<file path="src/rtl/mc_ctrl_pkg.sv">
// Shared constants and types for the multi-cycle control FSM.
// The TRAP state exists only when MC_CTRL_TRAP_EN is defined.
package mc_ctrl_pkg;
  localparam logic [3:0] OP_AND = 4'h0;
  localparam logic [3:0] OP_OR  = 4'h1;
  localparam logic [3:0] OP_ADD = 4'h2;
  localparam logic [3:0] OP_SUB = 4'h6;
  localparam logic [3:0] OP_SLT = 4'h7;
  localparam logic [3:0] OP_LW  = 4'h8;
  localparam logic [3:0] OP_SW  = 4'hA;
  localparam logic [3:0] OP_BNE = 4'hE;

  localparam logic [1:0] SRCB_REG = 2'd0;
  localparam logic [1:0] SRCB_ONE = 2'd1;
  localparam logic [1:0] SRCB_IMM = 2'd2;

  typedef enum logic [2:0] {
    S_FETCH  = 3'd0,
    S_DECODE = 3'd1,
    S_EXEC   = 3'd2,
    S_MEM    = 3'd3,
    S_WB     = 3'd4
`ifdef MC_CTRL_TRAP_EN
    , S_TRAP = 3'd5
`endif
  } state_e;

  typedef struct packed {
    logic is_rtype;
    logic is_lw;
    logic is_sw;
    logic is_bne;
    logic is_illegal;
  } op_class_t;
endpackage

</file>
<file path="src/rtl/mc_op_class.sv">
// Combinational opcode classifier shared by the EXEC, MEM and WB decode.
module mc_op_class
  import mc_ctrl_pkg::*;
(
  input  logic [3:0] opcode,
  output op_class_t  cls
);
  always_comb begin
    cls            = '0;
    cls.is_rtype   = (opcode == OP_AND) || (opcode == OP_OR) || (opcode == OP_ADD) ||
                     (opcode == OP_SUB) || (opcode == OP_SLT);
    cls.is_lw      = (opcode == OP_LW);
    cls.is_sw      = (opcode == OP_SW);
    cls.is_bne     = (opcode == OP_BNE);
    cls.is_illegal = !(cls.is_rtype || cls.is_lw || cls.is_sw || cls.is_bne);
  end
endmodule

</file>
<file path="src/rtl/mc_ctrl_fsm.sv">
// Multi-cycle control FSM for the shared-ALU MIPS-style datapath.
// Define MC_CTRL_TRAP_EN to trap on illegal opcodes instead of treating them as NOPs.
module mc_ctrl_fsm
  import mc_ctrl_pkg::*;
#(
  parameter int CNT_W = 16,
  parameter int ST_W  = 3
) (
  input  logic             clk,
  input  logic             rst,
  input  logic             run,
  input  logic [3:0]       opcode,
  input  logic             mem_ready,
  input  logic             alu_eq,
  output logic [3:0]       alu_op,
  output logic             alu_src_a,
  output logic [1:0]       alu_src_b,
  output logic             iord,
  output logic             mem_re,
  output logic             mem_we,
  output logic             ir_we,
  output logic             mdr_we,
  output logic             ab_we,
  output logic             aluout_we,
  output logic             pc_we,
  output logic             pc_src,
  output logic             reg_we,
  output logic             reg_dst,
  output logic             mem_to_reg,
  output logic [CNT_W-1:0] instret,
  output logic [ST_W-1:0]  state_o,
  output logic             trap
);
  state_e    state, nxt;
  op_class_t cls;
  logic      retire;

  mc_op_class u_cls (.opcode(opcode), .cls(cls));

  always_ff @(posedge clk) begin
    if (rst) begin
      state   <= S_FETCH;
      instret <= '0;
    end else begin
      state <= nxt;
      if (retire) instret <= instret + CNT_W'(1);
    end
  end

  always_comb begin
    nxt        = state;
    retire     = 1'b0;
    alu_op     = 4'h0;
    alu_src_a  = 1'b0;
    alu_src_b  = SRCB_REG;
    iord       = 1'b0;
    mem_re     = 1'b0;
    mem_we     = 1'b0;
    ir_we      = 1'b0;
    mdr_we     = 1'b0;
    ab_we      = 1'b0;
    aluout_we  = 1'b0;
    pc_we      = 1'b0;
    pc_src     = 1'b0;
    reg_we     = 1'b0;
    reg_dst    = 1'b0;
    mem_to_reg = 1'b0;
    case (state)
      S_FETCH: if (run) begin
        mem_re    = 1'b1;
        alu_src_b = SRCB_ONE;
        alu_op    = OP_ADD;
        if (mem_ready) begin
          ir_we = 1'b1;
          pc_we = 1'b1;
          nxt   = S_DECODE;
        end
      end
      S_DECODE: begin
        // Speculatively form PC+sext(imm) in ALUOut for a possible BNE.
        ab_we     = 1'b1;
        aluout_we = 1'b1;
        alu_src_b = SRCB_IMM;
        alu_op    = OP_ADD;
`ifdef MC_CTRL_TRAP_EN
        nxt = cls.is_illegal ? S_TRAP : S_EXEC;
`else
        nxt = S_EXEC;
`endif
      end
      S_EXEC: begin
        if (cls.is_rtype) begin
          alu_op    = opcode;
          alu_src_a = 1'b1;
          aluout_we = 1'b1;
          nxt       = S_WB;
        end else if (cls.is_lw || cls.is_sw) begin
          alu_op    = opcode;
          alu_src_a = 1'b1;
          alu_src_b = SRCB_IMM;
          aluout_we = 1'b1;
          nxt       = S_MEM;
        end else if (cls.is_bne) begin
          alu_op    = OP_SUB;
          alu_src_a = 1'b1;
          pc_we     = !alu_eq;
          pc_src    = !alu_eq;
          nxt       = S_FETCH;
          retire    = 1'b1;
        end else begin
          nxt    = S_FETCH;
          retire = 1'b1;
        end
      end
      S_MEM: begin
        iord = 1'b1;
        if (cls.is_lw) begin
          mem_re = 1'b1;
          if (mem_ready) begin
            mdr_we = 1'b1;
            nxt    = S_WB;
          end
        end else if (cls.is_sw) begin
          mem_we = 1'b1;
          if (mem_ready) begin
            nxt    = S_FETCH;
            retire = 1'b1;
          end
        end else begin
          nxt = S_FETCH;
        end
      end
      S_WB: begin
        reg_we     = 1'b1;
        reg_dst    = cls.is_rtype;
        mem_to_reg = cls.is_lw;
        nxt        = S_FETCH;
        retire     = 1'b1;
      end
`ifdef MC_CTRL_TRAP_EN
      S_TRAP: nxt = S_TRAP;
`endif
      default: nxt = S_FETCH;
    endcase

    // Reset abandons any access in flight, including a write seen this cycle.
    if (rst) begin
      nxt        = S_FETCH;
      retire     = 1'b0;
      alu_op     = 4'h0;
      alu_src_a  = 1'b0;
      alu_src_b  = SRCB_REG;
      iord       = 1'b0;
      mem_re     = 1'b0;
      mem_we     = 1'b0;
      ir_we      = 1'b0;
      mdr_we     = 1'b0;
      ab_we      = 1'b0;
      aluout_we  = 1'b0;
      pc_we      = 1'b0;
      pc_src     = 1'b0;
      reg_we     = 1'b0;
      reg_dst    = 1'b0;
      mem_to_reg = 1'b0;
    end
  end

  assign state_o = ST_W'(state);

`ifdef MC_CTRL_TRAP_EN
  assign trap = (state == S_TRAP) && !rst;
`else
  assign trap = 1'b0;
`endif
endmodule

</file>
<file path="config.mk">
export PLATFORM = asap7
export DESIGN_NAME = mc_ctrl_fsm
export DESIGN_NICKNAME = d
export VERILOG_FILES = /design/src/rtl/mc_ctrl_pkg.sv /design/src/rtl/mc_op_class.sv /design/src/rtl/mc_ctrl_fsm.sv
export SDC_FILE = /design/constraint.sdc
export NUM_CORES = 1
export LEC_CHECK = 0
export ABC_CLOCK_PERIOD_IN_PS = 304
export BUFFER_PORTS_ARGS = -buffer_cell BUFx4_ASAP7_75t_R
export CORE_ASPECT_RATIO = 1.75
export CORE_UTILIZATION = 50
export CORNER = BC
export CTS_BUF_LIST = BUFx8_ASAP7_75t_R
export DETAILED_ROUTE_END_ITERATION = 16
export PLACE_DENSITY = 0.77
export SYNTH_ARGS = -nofsm -noshare
export SYNTH_HDL_FRONTEND = slang
export SYNTH_SLANG_ARGS = --single-unit
</file>
<file path="constraint.sdc">
# times in ps, capacitances in fF
create_clock -name clk -period 304 [get_ports clk]
set_clock_uncertainty 15 [all_clocks]
set_input_delay 0 -clock clk [delete_from_list [all_inputs] [get_ports clk]]
set_output_delay 0 -clock clk [all_outputs]
set_load 0.5 [all_outputs]
</file>
==> flow_summary.ini, run 1 <==
[logic_synthesis]
synth_largest_area_cell = DFFHQNx1
syn_nets = 176
ys_top_cells_by_area = DFFHQNx1, AND2x2, XNOR2x1
ys_warn_count = 1
synthArstFlopShare_pct = 0
synth_seq_area_share_pct = 28.1
syn_area_um2 = 19.7
ys_ff_latch = 19
synthFlopType = DFFHQNx1
synth.top_cell.area_share_pct = 28.1
synth.distinct_cells = 33
synth.most_common_cell = INVx1
synth_common_cells = INVx1, DFFHQNx1, AND2x2, AND3x1, OA21x2
avgSynthCellArea_um2 = 0.118
synthCells = 167

[global_routing]
grt_pass1_wl_um = 748
grt_max_degree = 22
grt.overflow.total = 0
grt_use_m4_pct = 4.36
grt_use_m2_pct = 14.6
first_global_vias = 1640
busiest_layer = M3
m3_usage_pct = 18.1
grtUsageTotal_pct = 8.32

[worst_hold_path]
hp-start = rst
hold_end = instret[4]
whs_path_depth = 5
hp-class = input port to register

[setup_path]
critical_path.reg2reg.endpoint = instret[14]
cp_max_fo = 7
crit_required_ps = 289
r2r_slack_ps = 81
r2r-start = instret[3]
cp-start-kind = register
crit_path_end_kind = output port
reg2regPathDepth = 6
crit_type = register to output port
cp_data_arrival_time_ps = 215

[route]
ant_nets = 0
wirelength_um = 450
wl_per_cell_um = 1.63
initialDrtViolationCount = 25
drc = 0
routed_via_density = 5.75
vias = 1588
first_pass_iters = 3

[place]
place_inst = 263
place_hpwl_um = 361
io_buffers = 46
gp_congestion = 0.560

[pwr]
p_per_area_nw_per_um2 = 7890
p_leak_nw = 17.9
report.power.total_w = 0.000208
peakVddDrop_v = 0.00603

[clocking]
clk_pin_slew_ps = 12
clockBufferDepth = 2
cts_buffers = 3
clk_latency_ps = 34
cts_setup_buffers = 0
cts_resized = 0
tritoncts = built
cts_root_buf = BUFx8
clock-sinks = 19
h-tree-depth = 1
hold_buffers = 9

[sta]
fin_crit_sh_pct = 75.6
rsz0062_at_grt = no
drv_slew = 0
tightest_slew_ps = 98.6
final-setup-viol-count = 0
final.min_clock_period_ps = 230
fmax_mhz = 4350
tns_ps = 0
hold_violations = 0
slew_headroom_pct = 69.2
hold_slack_ps = 4.22

[floorplan]
die_area_um2 = 69.6
fp.dieH_um = 10.3
core_area_um2 = 38.1
rows = 30
fp.dieW_um = 6.75
num_io_pins = 48
start_util_pct = 51.9

[final_layout]
fillers = 208
diodes = 0
final_cells = 276
drive_above_1_share_pct = 51.4
fin_nets = 226
syn_to_final_growth_pct = 33.4

[outcome]
status = completed

[flow_run]
maxCapViolCount = 0
-- sequential cells by signal, indices dropped and copies added (netlist names) --
name     cells
instret     16
state_o      3
-- worst max-delay path by stage --
stage | startpoint | end | slack, ps
after floorplan | instret[3] | instret[14] | 88
after global placement | instret[3] | instret[14] | 84
after detailed placement | instret[3] | instret[14] | 80
after CTS | state_o[1] | pc_we | 76
after global routing | state_o[1] | pc_we | 69
final | state_o[1] | pc_we | 74
-- stage by stage --
step | utilization (%) | area (um^2) | setup slack [ps]
2_1_floorplan | - | 19.7 | 88.2
3_3_place_gp | 65.9 | 25.1 | 83.8
3_5_place_dp | 65.9 | 25.1 | 80.0
4_1_cts | 69.2 | 26.3 | 75.8
5_1_grt | 69.2 | 26.3 | 69.5
6_report | 69.2 | 26.3 | 74.2
-- critical path, cell delays in order, from the launching register on --
cell	delay (ps)
DFFHQNx1	52
INVx3	15
AND3x2	27
AND2x2	21
AND5x1	33
OR2x2	16
BUFx4	16
-- kinds of logic (layout without fill, tap and decap cells) --
family	Yosys count	after routing	synth area share [%]
AND/OR/NAND/NOR	66	66	32.0
buffers and inverters	36	85	11.7
AO/OA/AOI/OAI	35	35	19.4
flip-flops	19	19	28.1
XOR/XNOR	10	10	8.71
other	1	1	0.222
-- power breakdown --
| part | internal [W] | switching, W |
|---|---|---|
| clock | 0.0000459 | 0.0000334 |
| combinational | 0.0000171 | 0.0000153 |
| sequential | 0.0000951 | 0.000000978 |
| total | 0.000158 | 0.0000497 |
-- placed cells by master, fill, tap and decap left out, types with 2 or more instances in the layout --
cell type / Yosys / final
BUFx2: 5 / 9
AND2x2: 18 / 18
BUFx8: 0 / 3
AND3x1: 10 / 10
AND4x1: 4 / 4
INVx3: 2 / 2
NAND2x1: 4 / 4
OA211x2: 9 / 9
OR4x1: 3 / 3
OA21x2: 10 / 10
AO21x1: 7 / 7
NOR3x1: 2 / 2
AND5x1: 3 / 3
NOR2x1: 7 / 7
BUFx4: 0 / 46
OAI21x1: 3 / 3
INVx1: 23 / 23
INVx2: 1 / 2
XNOR2x1: 8 / 8
DFFHQNx1: 19 / 19
OR2x2: 4 / 4
AOI21x1: 3 / 3
OR3x1: 6 / 6
-- layer usage --
metal | wire (um) | up-vias
M1 | - | 642
M2 | 136 | 830
M3 | 247 | 96
M4 | 49 | 20
M5 | 16 | 0
M6 | 0 | 0
M7 | 0 | -
-- layout make-up --
| type | instances | area [um^2] | area share (%) |
|---|---|---|---|
| sequential | 19 | 5.54 | 21.0 |
| tie | 1 | 0.0437 | 0.166 |
| multi-input combinational | 111 | 11.9 | 45.0 |
| inverter | 26 | 1.21 | 4.60 |
| timing repair buffer | 55 | 5.35 | 20.3 |
| clock inverter | 1 | 0.0583 | 0.221 |
| clock buffer | 3 | 0.525 | 1.99 |
| tap | 60 | 1.75 | 6.64 |
No activity file was read; power rests on OpenSTA's default activity.
==> run 2, diff against run 1 <==
- ABC_CLOCK_PERIOD_IN_PS: 304 -> 220
- clock period: 304 -> 220 ps (I/O delays scaled with it)
==> run 2 against run 1 <==
  * Non-clock buffer count rose by 15
  * Power up 37%
  * Via count increased by 4.0%
  * Sequential power is 38% higher
  * Setup slack worse by 67 ps
  * Global-route usage up 0.26 points
==> flow_summary.ini, run 2 (same netlist as run 1, synthesis figures left out) <==
[outcome]
status = completed

[flow_run]
maxCapViolCount = 0

[setup_path]
cp_num_buf_inv = 2
critical-path-top-delay-family = simple AND/OR/NAND/NOR gates
crit_path_end_kind = output port
cp_max_fo = 6
cp-start-kind = register
crit_type = register to output port
crit_required_ps = 205
slowest_delay_ps = 43
path_cells = INVx3, AND3x4, AND2x4, AND5x1, OR2x2, BUFx4
cp_data_arrival_time_ps = 198
cpMaxStageDelayCell = DFFHQNx1

[clocking]
clock-sinks = 19
clk_pin_slew_ps = 11
cts_buffers = 3
clk_latency_ps = 34
h-tree-depth = 1
clockBufferDepth = 2
cts_root_buf = BUFx8
tritoncts = built

[route]
first_pass_iters = 2
highest_layer = M5
wl_per_cell_um = 1.58
drc = 0
ant_nets = 0
initialDrtViolationCount = 25
wl_m3_um = 264
wl_m2_um = 128
wirelength_um = 461
vias = 1651
routed_via_density = 5.67
dr_wl_m4_um = 56

[sta]
hold_violations = 0
rsz0062_at_grt = no
fin_crit_sh_pct = 96.6
slew_headroom_pct = 85.0
final.min_clock_period_ps = 213
tns_ps = 0
fmax_mhz = 4700
final-setup-viol-count = 0
hold_slack_ps = 1.33
tightest_slew_ps = 47.8
drv_slew = 0

[global_routing]
grtUsageTotal_pct = 8.58
grt_max_degree = 14
grt_pass1_wl_um = 763
grt.overflow.total = 0
first_global_vias = 1684

[floorplan]
start_util_pct = 51.9
die_area_um2 = 69.6
fp.dieH_um = 10.3
core_area_um2 = 38.1
num_io_pins = 48
rows = 30
fp.dieW_um = 6.75

[place]
place_area_um2 = 26.3
io_buffers = 46
gp_congestion = 0.589
place_hpwl_um = 374

[final_layout]
layout_common_cells = BUFx4, INVx1, DFFHQNx1, AND2x2, BUFx3
regMostFlops = instret
multi_input_area_um2 = 12.0
diodes = 0
drive_above_1_share_pct = 54.5
ff_latch_area_um2 = 5.55
fin_area_um2 = 27.8
largest_reg_flops = 16
fin_nets = 241
syn_to_final_growth_pct = 40.8
fillers = 220
final_common_cell = BUFx4

[pwr]
p_leak_nw = 20.1
p_per_area_nw_per_um2 = 10300
peakVddDrop_v = 0.00551

[worst_hold_path]
hp-class = input port to register
-- run 2: area by class of cell --
cell class / instances / area share (%)
multi-input cells: 111 / 43.2
repair buffers: 70 / 23.9
flip-flops and latches: 19 / 20.0
well taps: 60 / 6.30
inverters: 26 / 4.35
clock buffers: 3 / 1.89
clock inverters: 1 / 0.157
tie cells: 1 / 0.157
-- run 2: final timing paths --
check | startpoint | endpoint | slack (ps) | cells past startpoint
setup reg to reg | state_o[0] | instret[4] | 10 | 6
setup / recovery | state_o[1] | pc_we | 7 | 6
hold reg to reg | instret[15] | instret[15] | 33 | 2
hold / removal | opcode[3] | state_o[1] | 1 | 3
-- run 2: timing repair --
action | in CTS | in global routing
hold endpoints to repair | 6 | 0
endpoints found under the setup margin | 1 | 2
gates resized for setup | 1 | 2
setup buffers | 0 | 0
hold buffers | 10 | 0
-- run 2: per-layer routing --
metal	GRT usage [%]	up-vias
M3	19.9	100
M6	0	0
M2	13.7	862
M7	0	-
M5	2.55	0
M4	4.80	15
M1	-	674
-- run 2: report_power, final --
group / internal [W] / switching [W]
sequential: 0.000132 / 0.00000118
clock: 0.0000629 / 0.0000423
combinational: 0.0000253 / 0.0000218
total: 0.000220 / 0.0000652
-- run 2: through the flow --
| step | setup slack (ps) | util, % | total power [W] | instances |
|---|---|---|---|---|
| after global placement | 7.66 | 69.2 | 0.000179 | 277 |
| after global routing | 0.534 | 73.0 | 0.000291 | 291 |
| after CTS | 2.08 | 72.6 | 0.000285 | 291 |
| after detailed placement | 6.33 | 69.2 | 0.000179 | 277 |
| after floorplan | 4.21 | - | 0.000166 | 167 |
| final | 7.39 | 73.0 | 0.000285 | 291 |
-- run 2: tightest hold or removal path, cell delays in order --
cell,delay [ps]
BUFx4,19
AND3x1,21
AO21x1,19
==> run 3, diff against run 2 <==
- CORE_UTILIZATION: 50 -> 45
- PLACE_DENSITY: 0.77 -> 0.7
==> run 3 against run 2 <==
  * Fmax fell by 1.5%
  * Clock power barely moved
  * Register-to-register slack got worse by 2 ps
  * Sequential power barely moved
  * Largest cell class unchanged
==> flow_summary.ini, run 3 (same netlist as run 1, synthesis figures left out) <==
[outcome]
status = completed

[place]
place_area_um2 = 26.3
dp_slack_ps = 4.74
io_buffers = 46
gp_congestion = 0.564
place_hpwl_um = 370

[route]
initialDrtViolationCount = 48
routed_via_density = 5.62
first_pass_iters = 2
vias = 1657
drc = 0
wirelength_um = 458
wl_per_cell_um = 1.55
ant_nets = 0

[setup_path]
r2r-start = state_o[1]
cp_num_buf_inv = 2
cpMaxStageDelayCell = DFFHQNx1
cp_max_fo = 6
crit_type = register to output port
startpoint = state_o[1]
crit_path_end_kind = output port
cp-start-kind = register
slowest_delay_ps = 43
crit_required_ps = 205
critical-path-top-delay-family = simple AND/OR/NAND/NOR gates
cp_data_arrival_time_ps = 201
path_cells = INVx3, AND3x2, AND2x4, AND5x1, OR2x2, BUFx4

[final_layout]
drive_above_1_share_pct = 54.5
fin_area_um2 = 27.8
fin_nets = 241
diodes = 0
regMostFlops = instret
ff_latch_area_um2 = 5.55
fillers = 237
final_common_cell = BUFx4
largest_reg_flops = 16
syn_to_final_growth_pct = 40.8
layout_common_cells = BUFx4, INVx1, DFFHQNx1, AND2x2, BUFx3
multi_input_area_um2 = 11.9

[sta]
slew_headroom_pct = 85.0
fin_crit_sh_pct = 98.1
fmax_mhz = 4630
tightest_slew_ps = 48.0
hold_violations = 0
rsz0062_at_grt = no
final.min_clock_period_ps = 216
final-setup-viol-count = 0
setup_slack_ps = 4.21
drv_slew = 0
tns_ps = 0

[pwr]
p_per_area_nw_per_um2 = 10200
seq_power_share_pct = 46.7
swShare_pct = 22.7
comb_power_share_pct = 16.6
clkPwrFrac_pct = 36.7
p_switching_w = 0.0000646
p_leak_nw = 19.9
internal_power_w = 0.000220
peakVddDrop_v = 0.00542

[global_routing]
grt_max_degree = 14
grt.overflow.total = 0
first_global_vias = 1707
grt_pass1_wl_um = 760
grtUsageTotal_pct = 7.79

[floorplan]
rows = 32
fp.dieH_um = 10.8
start_util_pct = 46.0
die_area_um2 = 75.4
num_io_pins = 48
core_area_um2 = 42.9
fp.dieW_um = 7.01

[clocking]
clock-sinks = 19
tritoncts = built
clk_pin_slew_ps = 11
clk_latency_ps = 34
cts_setup_buffers = 0
h-tree-depth = 1
cts_buffers = 3
cts_root_buf = BUFx8
clockBufferDepth = 2

[worst_hold_path]
hp-start = opcode[0]
hp-class = input port to register

[flow_run]
maxCapViolCount = 0
-- run 3: cell types whose count changed in the layout (fill, tap and decap cells not counted) --
cell	previous run	this run
BUFx2	10	11
BUFx3	14	13
AND3x4	1	0
AND3x2	0	1
-- run 3: layer usage --
layer	vias to the layer above	share of wire [%]	global-route usage, %	routed length, um
M7	-	0	0	0
M6	0	0	0	0
M5	0	3.9	3.13	18
M4	16	9.4	3.36	43
M3	98	55	18.4	253
M2	871	31	12.7	143
M1	672	-	-	-
-- run 3: layout make-up --
| class | instances | share of cell area [%] |
|---|---|---|
| clock buffer | 3 | 1.89 |
| clock inverter | 1 | 0.157 |
| inverter | 26 | 4.35 |
| multi-input combinational | 111 | 42.9 |
| sequential | 19 | 20.0 |
| tap | 64 | 6.72 |
| tie | 1 | 0.157 |
| timing repair buffer | 70 | 23.9 |
-- run 3: tightest hold or removal path, stage by stage --
cell and delay [ps]:
BUFx4 18, INVx2 6, AND3x1 20, AO21x1 20
-- run 3: power by group through the flow --
stage / logic (W) / registers, W / clock network, W
floorplan: 0.0000290 / 0.000137 / 0
global placement: 0.0000426 / 0.000137 / 0
detailed placement: 0.0000428 / 0.000137 / 0
CTS: 0.0000469 / 0.000133 / 0.000106
global route: 0.0000491 / 0.000133 / 0.000109
finish: 0.0000473 / 0.000133 / 0.000105
-- run 3: timing repair --
action | in CTS | in global routing
endpoints found under the hold margin | 6 | 0
setup endpoints to repair | 1 | 1
resized for setup | 1 | 1
hold buffers | 11 | 0
-- run 3: metrics by stage --
step	hold slack [ps]	util, %	power (W)	cells
after floorplan	-6.92	-	0.000166	167
after global routing	5.71	64.7	0.000291	295
final	5.43	64.7	0.000285	295
after global placement	1.97	61.4	0.000179	280
after detailed placement	2.16	61.4	0.000179	280
after CTS	3.75	64.6	0.000286	295
-- run 3: final timing paths --
kind | slack, ps | end | cells after the start
setup / recovery | 4 | pc_we | 6
hold / removal | 5 | state_o[1] | 4
setup reg to reg | 7 | instret[4] | 6
hold reg to reg | 34 | instret[15] | 2
